File: config.mk
export PLATFORM = asap7
export DESIGN_NAME = irq_ctl
export DESIGN_NICKNAME = d
export VERILOG_FILES = /design/src/rtl/irq_ctl.sv
export SDC_FILE = /design/constraint.sdc
export NUM_CORES = 1
export LEC_CHECK = 0
export ABC_CLOCK_PERIOD_IN_PS = 260
export CORE_MARGIN = 1
export CORE_UTILIZATION = 45
export CORNER = BC
export DETAILED_ROUTE_END_ITERATION = 7
export DONT_BUFFER_PORTS = 1
export SLEW_MARGIN = 20
export SYNTH_ARGS = -nofsm -noshare
export SYNTH_HDL_FRONTEND = slang
export SYNTH_SLANG_ARGS = --single-unit
File: constraint.sdc
# times in ps, capacitances in fF
create_clock -name clk -period 260 [get_ports clk]
set_input_delay 13 -clock clk [delete_from_list [all_inputs] [get_ports clk]]
set_output_delay 13 -clock clk [all_outputs]
set_load 2 [all_outputs]
File: src/rtl/irq_ctl.sv
// irq_ctl: interrupt and reset front-end for a 65C02 core.
// Aggregates 8 maskable interrupt sources (edge or level per source),
// edge-detects an external NMI and stretches the board reset.
// Software sees four byte registers at BASE..BASE+3 (PEND, MASK, EDGE, VEC)
// with RAM-like synchronous reads: DO/SEL are valid the cycle after the read.
//
// Build option: define IRQC_SYNC_EN to pass irq_src/nmi_src through a
// 2-flop synchroniser (for asynchronous board-level sources). Without it the
// sources are used directly and must be synchronous to clk.
module irq_ctl #(
    parameter logic [15:0] BASE       = 16'hFE00,
    parameter int          RST_CYCLES = 8
) (
    input  logic        clk,
    input  logic        RSTn,
    input  logic [15:0] AB,
    input  logic [7:0]  DI,
    input  logic        WE,
    output logic [7:0]  DO,
    output logic        SEL,
    input  logic [7:0]  irq_src,
    input  logic        nmi_src,
    output logic        RST,
    output logic        IRQ,
    output logic        NMI
);

    localparam logic [7:0] LP_LAST = 8'(RST_CYCLES - 1);

    logic       r_rst;
    logic [7:0] r_cnt;
    logic [7:0] r_mask;
    logic [7:0] r_edge;
    logic [7:0] r_latch;   // edge-mode pending bits; tracks s in level mode
    logic [7:0] r_h;       // s delayed one cycle, for rising-edge detection
    logic       r_nmi_h;
    logic       r_irq;
    logic       r_nmi;
    logic [7:0] r_do;
    logic       r_sel;

    logic [7:0] w_s;
    logic       w_ns;
    logic [7:0] w_pend;
    logic [7:0] w_act;
    logic [7:0] w_vec;
    logic [7:0] w_rd_data;
    logic [7:0] w_clr;
    logic [7:0] w_rise;
    logic [7:0] w_latch_nxt;
    logic       w_hit;
    logic       w_rd;
    logic       w_wr;

`ifdef IRQC_SYNC_EN
    logic [7:0] r_irq_s1;
    logic [7:0] r_irq_s2;
    logic       r_nmi_s1;
    logic       r_nmi_s2;

    // Two-flop synchronisers for the asynchronous interrupt sources.
    always_ff @(posedge clk or negedge RSTn) begin
        if (!RSTn) begin
            r_irq_s1 <= 8'h00;
            r_irq_s2 <= 8'h00;
            r_nmi_s1 <= 1'b0;
            r_nmi_s2 <= 1'b0;
        end else begin
            r_irq_s1 <= irq_src;
            r_irq_s2 <= r_irq_s1;
            r_nmi_s1 <= nmi_src;
            r_nmi_s2 <= r_nmi_s1;
        end
    end

    assign w_s  = r_irq_s2;
    assign w_ns = r_nmi_s2;
`else
    assign w_s  = irq_src;
    assign w_ns = nmi_src;
`endif

    // Level-mode bits show the live source; edge-mode bits show the latch.
    assign w_pend = (r_edge & r_latch) | (~r_edge & w_s);
    assign w_act  = w_pend & r_mask;

    assign w_hit = (AB[15:2] == BASE[15:2]);
    assign w_rd  = w_hit & ~WE;
    assign w_wr  = w_hit & WE;

    // Writing 1s to PEND clears edge-mode bits; a same-cycle edge still sets.
    assign w_clr       = (w_wr && AB[1:0] == 2'd0) ? DI : 8'h00;
    assign w_rise      = w_s & ~r_h;
    assign w_latch_nxt = (r_edge & (w_rise | (r_latch & ~w_clr))) | (~r_edge & w_s);

    // Vector of the lowest-numbered pending-and-enabled source.
    always_comb begin
        w_vec = 8'h80;
        for (int i = 7; i >= 0; i--) begin
            if (w_act[i]) w_vec = 8'(i * 2);
        end
    end

    // Register read multiplexer.
    always_comb begin
        w_rd_data = 8'h00;
        case (AB[1:0])
            2'd0:    w_rd_data = w_pend;
            2'd1:    w_rd_data = r_mask;
            2'd2:    w_rd_data = r_edge;
            default: w_rd_data = w_vec;
        endcase
    end

    // Reset stretcher: hold RST for RST_CYCLES clocks after RSTn rises.
    always_ff @(posedge clk or negedge RSTn) begin
        if (!RSTn) begin
            r_rst <= 1'b1;
            r_cnt <= 8'h00;
        end else if (r_rst) begin
            if (r_cnt == LP_LAST) r_rst <= 1'b0;
            else                  r_cnt <= r_cnt + 8'h01;
        end
    end

    // Source history and pending latch update.
    always_ff @(posedge clk or negedge RSTn) begin
        if (!RSTn) begin
            r_h     <= 8'h00;
            r_nmi_h <= 1'b0;
            r_latch <= 8'h00;
        end else begin
            r_h     <= w_s;
            r_nmi_h <= w_ns;
            r_latch <= w_latch_nxt;
        end
    end

    // Bus side: MASK/EDGE writes and synchronous register reads.
    always_ff @(posedge clk or negedge RSTn) begin
        if (!RSTn) begin
            r_mask <= 8'h00;
            r_edge <= 8'h00;
            r_do   <= 8'h00;
            r_sel  <= 1'b0;
        end else begin
            r_sel <= w_rd;
            if (w_rd) r_do <= w_rd_data;
            if (w_wr && AB[1:0] == 2'd1) r_mask <= DI;
            if (w_wr && AB[1:0] == 2'd2) r_edge <= DI;
        end
    end

    // Core-facing IRQ level and one-cycle NMI pulse, both silenced in reset.
    always_ff @(posedge clk or negedge RSTn) begin
        if (!RSTn) begin
            r_irq <= 1'b0;
            r_nmi <= 1'b0;
        end else begin
            r_irq <= ~r_rst & (|w_act);
            r_nmi <= ~r_rst & w_ns & ~r_nmi_h;
        end
    end

    assign RST = r_rst;
    assign IRQ = r_irq;
    assign NMI = r_nmi;
    assign DO  = r_do;
    assign SEL = r_sel;

endmodule
==> results of run 1 <==
==> final cells by class <==
| class | instances | area share [%] |
|---|---|---|
| Sequential cell | 53 | 39.28 |
| Multi-Input combinational cell | 179 | 34.98 |
| Timing Repair Buffer | 75 | 10.72 |
| Inverter | 56 | 4.789 |
| Tie cell | 53 | 4.533 |
| Tap cell | 70 | 3.991 |
| Clock buffer | 7 | 1.511 |
| Clock inverter | 1 | 0.1995 |
==> layout by cell type (no fill, tap or decap) <==
| cell | n |
|---|---|
| BUFx3 | 1 |
| AND4x1 | 5 |
| AND2x2 | 16 |
| AND3x1 | 4 |
| AO32x1 | 9 |
| INVx1 | 56 |
| NAND3x1 | 2 |
| AOI21x1 | 3 |
| OA21x2 | 20 |
| DFFASRHQNx1 | 53 |
| AO21x1 | 25 |
| OA211x2 | 1 |
| AO31x2 | 1 |
| OR3x1 | 21 |
| OR2x2 | 10 |
| OA31x2 | 1 |
| OAI21x1 | 8 |
| NOR2x1 | 21 |
| NAND2x1 | 14 |
| OR4x1 | 2 |
| AND5x1 | 2 |
| INVx5 | 1 |
| XOR2x2 | 3 |
| AO221x1 | 4 |
| BUFx8 | 1 |
| XNOR2x2 | 2 |
| TIEHIx1 | 53 |
| OR4x2 | 2 |
| OR5x1 | 3 |
| BUFx2 | 79 |
| BUFx12 | 1 |
==> cell usage after synthesis (all sizes together) <==
cell and n:
OR4 4, AND2 16, AOI21 3, BUF 9, XNOR2 2, AO221 4, AO32 9, DFFASRHQN 53
OR5 3, AO21 25, OR3 21, OA31 1, OAI21 8, OA211 1, NOR2 21, AND4 5
NAND3 2, OA21 20, AND3 4, XOR2 3, OR2 10, INV 56, AO31 1, AND5 2
TIEHI 1, NAND2 14
==> report_power, final <==
group	total (mW)	switching, mW	internal, mW
clock network	0.177	0.103	0.0740
logic	0.0537	0.0302	0.0235
registers	0.212	0.000906	0.211
==> worst register-to-register path, stage by stage, from the launching register on <==
cell and delay [ps]:
DFFASRHQNx1 58, OR3x1 31, OR3x1 26, OR2x2 22, OR3x1 25, XOR2x2 25
==> flip-flops by register name, indices dropped and copies added (netlist names) <==
register / flops
NMI: 1
RST: 1
r_cnt: 8
SEL: 1
r_latch: 8
r_mask: 8
r_nmi_h: 1
r_h: 8
DO: 8
IRQ: 1
r_edge: 8
==> kinds of logic (layout without fill, tap and decap cells) <==
group                  Yosys count  after routing
buffers and inverters           65            139
AND/OR/NAND/NOR                102            102
XOR/XNOR                         5              5
other                            1             53
flip-flops                      53             53
AO/OA/AOI/OAI                   72             72
==> layer usage <==
layer	GRT usage (%)	wire length, um	up-vias
M6	0	0	0
M4	2.158	58	36
M5	2.112	33	0
M3	15.88	408	147
M2	17.20	325	1692
M1	-	-	1185
M7	0	0	-
==> worst paths after layout <==
path,startpoint,end,cells past startpoint
setup / recovery,r_cnt[0]$_DFFE_PN0P_,r_cnt[7]$_DFFE_PN0P_,5
hold / removal,RSTn,SEL$_DFF_PN0_,1
setup reg to reg,r_cnt[0]$_DFFE_PN0P_,r_cnt[7]$_DFFE_PN0P_,5
hold reg to reg,r_cnt[2]$_DFFE_PN0P_,r_cnt[2]$_DFFE_PN0P_,1
max in group asynchronous,RSTn,RST$_DFF_PN1_,1
min in group clk,irq_src[3],DO[1]$_DFFE_PN0P_,5
==> flow_summary.json, run 1 <==
{
  "synth-simple-area-share_pct": 22.57,
  "drt-total-wl_um": 824,
  "place.gp.congestion": 0.5400,
  "synth_top_cell_by_area": "DFFASRHQNx1",
  "fin_crit_ps": 198.4,
  "clk_path_buf_depth": 2,
  "fin_ws_ps": 61.59,
  "placed_cells": 412,
  "final_hold_viol_count": 18,
  "nFillCells": 509,
  "drv_slew": 0,
  "ant_nets": 0,
  "synth_fa_ha_area_share_pct": 0,
  "cp-start-kind": "flop",
  "required_ps": 292,
  "grt_overflow": 0,
  "tightest_slew_ps": 186.4,
  "multi_input_area_sq_um": 17.89,
  "first_global_vias": 2910,
  "tns_ps": 0,
  "cellLeakagePower_nw": 26.50,
  "crit_arrival_ps": 230,
  "cpMaxStageDelayCell": "DFFASRHQNx1",
  "synth_compound_area_share_pct": 18.57,
  "drcViolationCount": 0,
  "end_kind": "flop",
  "slew_headroom_pct": 41.75,
  "fin_util_pct": 56.63,
  "hold_ws_ps": -7.004,
  "dieArea_sq_um": 134.7,
  "hold_class": "in -> async",
  "drive_gt1_share_pct": 32.78,
  "synth_area_sq_um": 41.54,
  "crit_chain": "OR3x1 > OR3x1 > OR2x2 > OR3x1 > XOR2x2",
  "max-cap-violations": 0,
  "nets": 459,
  "violations": "hold timing",
  "cpLargestDelayFamily": "simple AND/OR/NAND/NOR gates",
  "areaGrowthSynthToFinish_pct": 23.13,
  "ir_drop_v": 0.003349,
  "finalInstanceArea_sq_um": 51.15,
  "worstSkewPairLatency_ps": 44,
  "synth_comb_area_leader": "simple AND/OR/NAND/NOR gates",
  "diodes": 0,
  "rows": 35,
  "crit_top_cell": "OR3x1",
  "fp.coreArea_sq_um": 90.32,
  "cts-htree-levels": 2,
  "vias": 3060,
  "rsz0062_at_grt": "false",
  "grt_max_degree": 54,
  "path_clk_slew_ps": 37,
  "power.total_mw": 0.4421,
  "place_area_sq_um": 44.88,
  "root_buffer": "BUFx2",
  "powerDensity_nw_per_um2": 8643,
  "synth_cell_types": 31,
  "synth-seq-cells": 53,
  "via_per_inst": 6.194,
  "worst-setup-path-type": "reg -> reg",
  "die_h_um": 11.61,
  "outcome": "finished, violations left",
  "wl_per_cell_um": 1.668,
  "first_pass_iters": 4,
  "post-place-ws_ps": 57.46,
  "postCtsSetupBuffers": 0,
  "cts_tree": "done",
  "grt_pass1_wl_mm": 1.328,
  "cp_max_fo": 4,
  "setup_violations": 0,
  "cts.sinks": 53,
  "crit_buf_inv": 0,
  "max_freq_mhz": 5040,
  "synth_top_area_share_pct": 48.37,
  "crit_path_max_incr_delay_ps": 58,
  "cts_hold_buf": 70,
  "ys_warn_count": 1,
  "synthTopCellsByArea": "DFFASRHQNx1 (48%), INVx1 (5.9%), AO21x1 (5.3%), OA21x2 (4.9%), NOR2x1 (4.4%)",
  "drt_iter0_drc": 26,
  "seqCellArea_sq_um": 20.09,
  "hpwl_um": 555.5,
  "fin_skew_ps": 4.357,
  "yosysSeqAreaShare_pct": 48.37,
  "die_width_um": 11.61,
  "cts_buffers": 5,
  "cts_resized": 0,
  "reg2reg_setup_slack_ps": 62,
  "ios": 48,
  "track_usage_pct": 7.645,
  "synth_cells": 298,
  "synth_area_per_cell_sq_um": 0.1394,
  "port_buffers": 0,
  "fin_cells": 494,
  "start_util_pct": 45.99,
  "synth_xor_area_share_pct": 1.931,
  "fin_crit_sh_pct": 76.31
}
No activity file was read; power rests on OpenSTA's default activity.
==> run 2: changes to the inputs <==
ABC_CLOCK_PERIOD_IN_PS = 200   (was 260)
clock period = 200 ps   (was 260 ps; I/O delays follow)
==> run 2 against run 1 <==
The flow still finishes with violations (hold timing). Count of clock-buffer cells in the layout did not move. Final cell count rose by 2.0%. Cell area rose by 1.2%. Sequential cell count unchanged. Via count increased by 2.0%. Critical endpoint unchanged.
==> flow_summary.json, run 2 (synthesized netlist as in run 1, its figures left out) <==
{
  "slew_headroom_pct": 43.91,
  "hold_class": "in -> async",
  "root_buffer": "BUFx2",
  "p_sw_share_pct": 30.16,
  "port_buffers": 0,
  "worstSetupStartpoint": "r_cnt[1]$_DFFE_PN0P_",
  "diodes": 0,
  "grt.busiest_layer": "M2",
  "reg2reg_depth": 5,
  "clk_path_buf_depth": 2,
  "grt_use_m3_pct": 16.61,
  "drv_slew": 0,
  "fp.coreArea_sq_um": 90.32,
  "hold_ws_ps": -1.095,
  "fin_crit_sh_pct": 95.84,
  "r2r-start": "r_cnt[1]$_DFFE_PN0P_",
  "layout_commonest_cell": "BUFx2",
  "max-cap-violations": 0,
  "fin_skew_ps": 4.632,
  "end_kind": "flop",
  "die_h_um": 11.61,
  "worstSkewPairLatency_ps": 42,
  "max_freq_mhz": 5217,
  "grtUsagem4_pct": 2.040,
  "path_clk_slew_ps": 33,
  "grtUsagem2_pct": 18.01,
  "rows": 35,
  "cp_max_fo": 3,
  "cts_buffers": 5,
  "dieArea_sq_um": 134.7,
  "ant_nets": 0,
  "areaGrowthSynthToFinish_pct": 24.61,
  "die_width_um": 11.61,
  "mostFrequentLayoutCells": "BUFx2 (86), INVx1 (56), DFFASRHQNx1 (53), TIEHIx1 (53), AO21x1 (25)",
  "powerDensity_nw_per_um2": 10220,
  "reg2reg_setup_slack_ps": 8,
  "ir_drop_v": 0.003344,
  "final_hold_viol_count": 8,
  "cellLeakagePower_nw": 27.28,
  "cts_tree": "done",
  "crit_arrival_ps": 221,
  "tightest_slew_ps": 179.5,
  "cts.sinks": 53,
  "first_global_vias": 3088,
  "vias": 3120,
  "setup_violations": 0,
  "grt_pass1_wl_mm": 1.394,
  "fin_crit_ps": 191.7,
  "outcome": "finished, violations left",
  "cts-htree-levels": 2,
  "via_per_inst": 6.190,
  "power_frac_clock_pct": 34.3,
  "nFillCells": 516,
  "p_int_mw": 0.3693,
  "cp-endpoint": "r_cnt[7]$_DFFE_PN0P_",
  "worst-setup-path-type": "reg -> reg",
  "regToRegEndpoint": "r_cnt[7]$_DFFE_PN0P_",
  "track_usage_pct": 7.965,
  "tns_ps": 0,
  "comb_power_share_pct": 13.7,
  "drive_gt1_share_pct": 34.33,
  "start_util_pct": 45.99,
  "placed_cells": 417,
  "drt_iter0_drc": 43,
  "required_ps": 229,
  "seq_power_share_pct": 52.0,
  "seqCellArea_sq_um": 20.09,
  "drt-total-wl_um": 849,
  "hpwl_um": 558.6,
  "nets": 470,
  "multi_input_area_sq_um": 17.89,
  "rsz0062_at_grt": "false",
  "grt_overflow": 0,
  "fin_cells": 504,
  "violations": "hold timing",
  "power_switching_mw": 0.1595,
  "place.gp.congestion": 0.5435,
  "first_pass_iters": 4,
  "cp-start-kind": "flop",
  "drcViolationCount": 0,
  "wl_per_cell_um": 1.685,
  "ios": 48,
  "grt_max_degree": 54
}
## run 2: cell types whose count changed in the layout (fill, tap and decap cells not counted)
| cell | change |
|---|---|
| INVx5 | -1 |
| BUFx2 | +7 |
| BUFx3 | +5 |
| BUFx12 | -1 |
## run 2: metal layers
layer,routed length (um),up-vias
M6,0,0
M4,61,44
M2,329,1740
M3,421,130
M7,0,-
M5,37,0
M1,-,1206
## run 2: area by class of cell
class | instances | share of cell area, %
Multi-Input combinational cell | 179 | 34.56
Sequential cell | 53 | 38.82
Clock buffer | 7 | 1.183
Timing Repair Buffer | 86 | 12.28
Tap cell | 70 | 3.944
Inverter | 56 | 4.732
Tie cell | 53 | 4.479
## run 2: stage by stage
stage          setup WS, ps  utilization (%)  hold WS [ps]  total power, mW  instance area, sq um
2_1_floorplan         12.48                -        -15.79           0.3170                 43.81
3_3_place_gp          16.89            50.17        -5.586           0.3152                 45.31
3_5_place_dp          14.01            50.17        -5.487           0.3153                 45.31
4_1_cts               7.651            57.22      0.003254           0.5320                 51.69
5_1_grt               3.698            57.30        0.1200           0.5478                 51.76
6_report              8.323            57.30        -1.095           0.5288                 51.76
## run 2: critical path: stages, from the launching register on
cell and delay [ps]:
DFFASRHQNx1 52, OR3x1 30, OR3x1 25, OR2x2 21, OR3x1 24, XOR2x2 25
## run 2: power groups by stage
stage / sequential [mW] / clock, mW / combinational [mW]
5_1_grt: 0.275 / 0.196 / 0.0768
2_1_floorplan: 0.283 / 0 / 0.0338
6_report: 0.275 / 0.181 / 0.0726
4_1_cts: 0.275 / 0.186 / 0.0715
3_3_place_gp: 0.283 / 0 / 0.0320
3_5_place_dp: 0.283 / 0 / 0.0320
## run 2: what timing repair did
action | in CTS | in global routing
hold buffers | 79 | 1
setup buffers | 0 | 0
resized for setup | 0 | 0
hold endpoints to repair | 92 | 1
## run 2: worst min-delay path by stage
| stage | start | endpoint | slack [ps] |
|---|---|---|---|
| floorplan | RSTn | RST$_DFF_PN1_ | -16 |
| global route | irq_src[5] | r_h[5]$_DFF_PN0_ | 0.1 |
| CTS | AB[1] | r_latch[7]$_DFF_PN0_ | 0.003 |
| finish | RSTn | r_h[1]$_DFF_PN0_ | -1 |
| detailed placement | RSTn | SEL$_DFF_PN0_ | -5 |
| global placement | RSTn | SEL$_DFF_PN0_ | -6 |
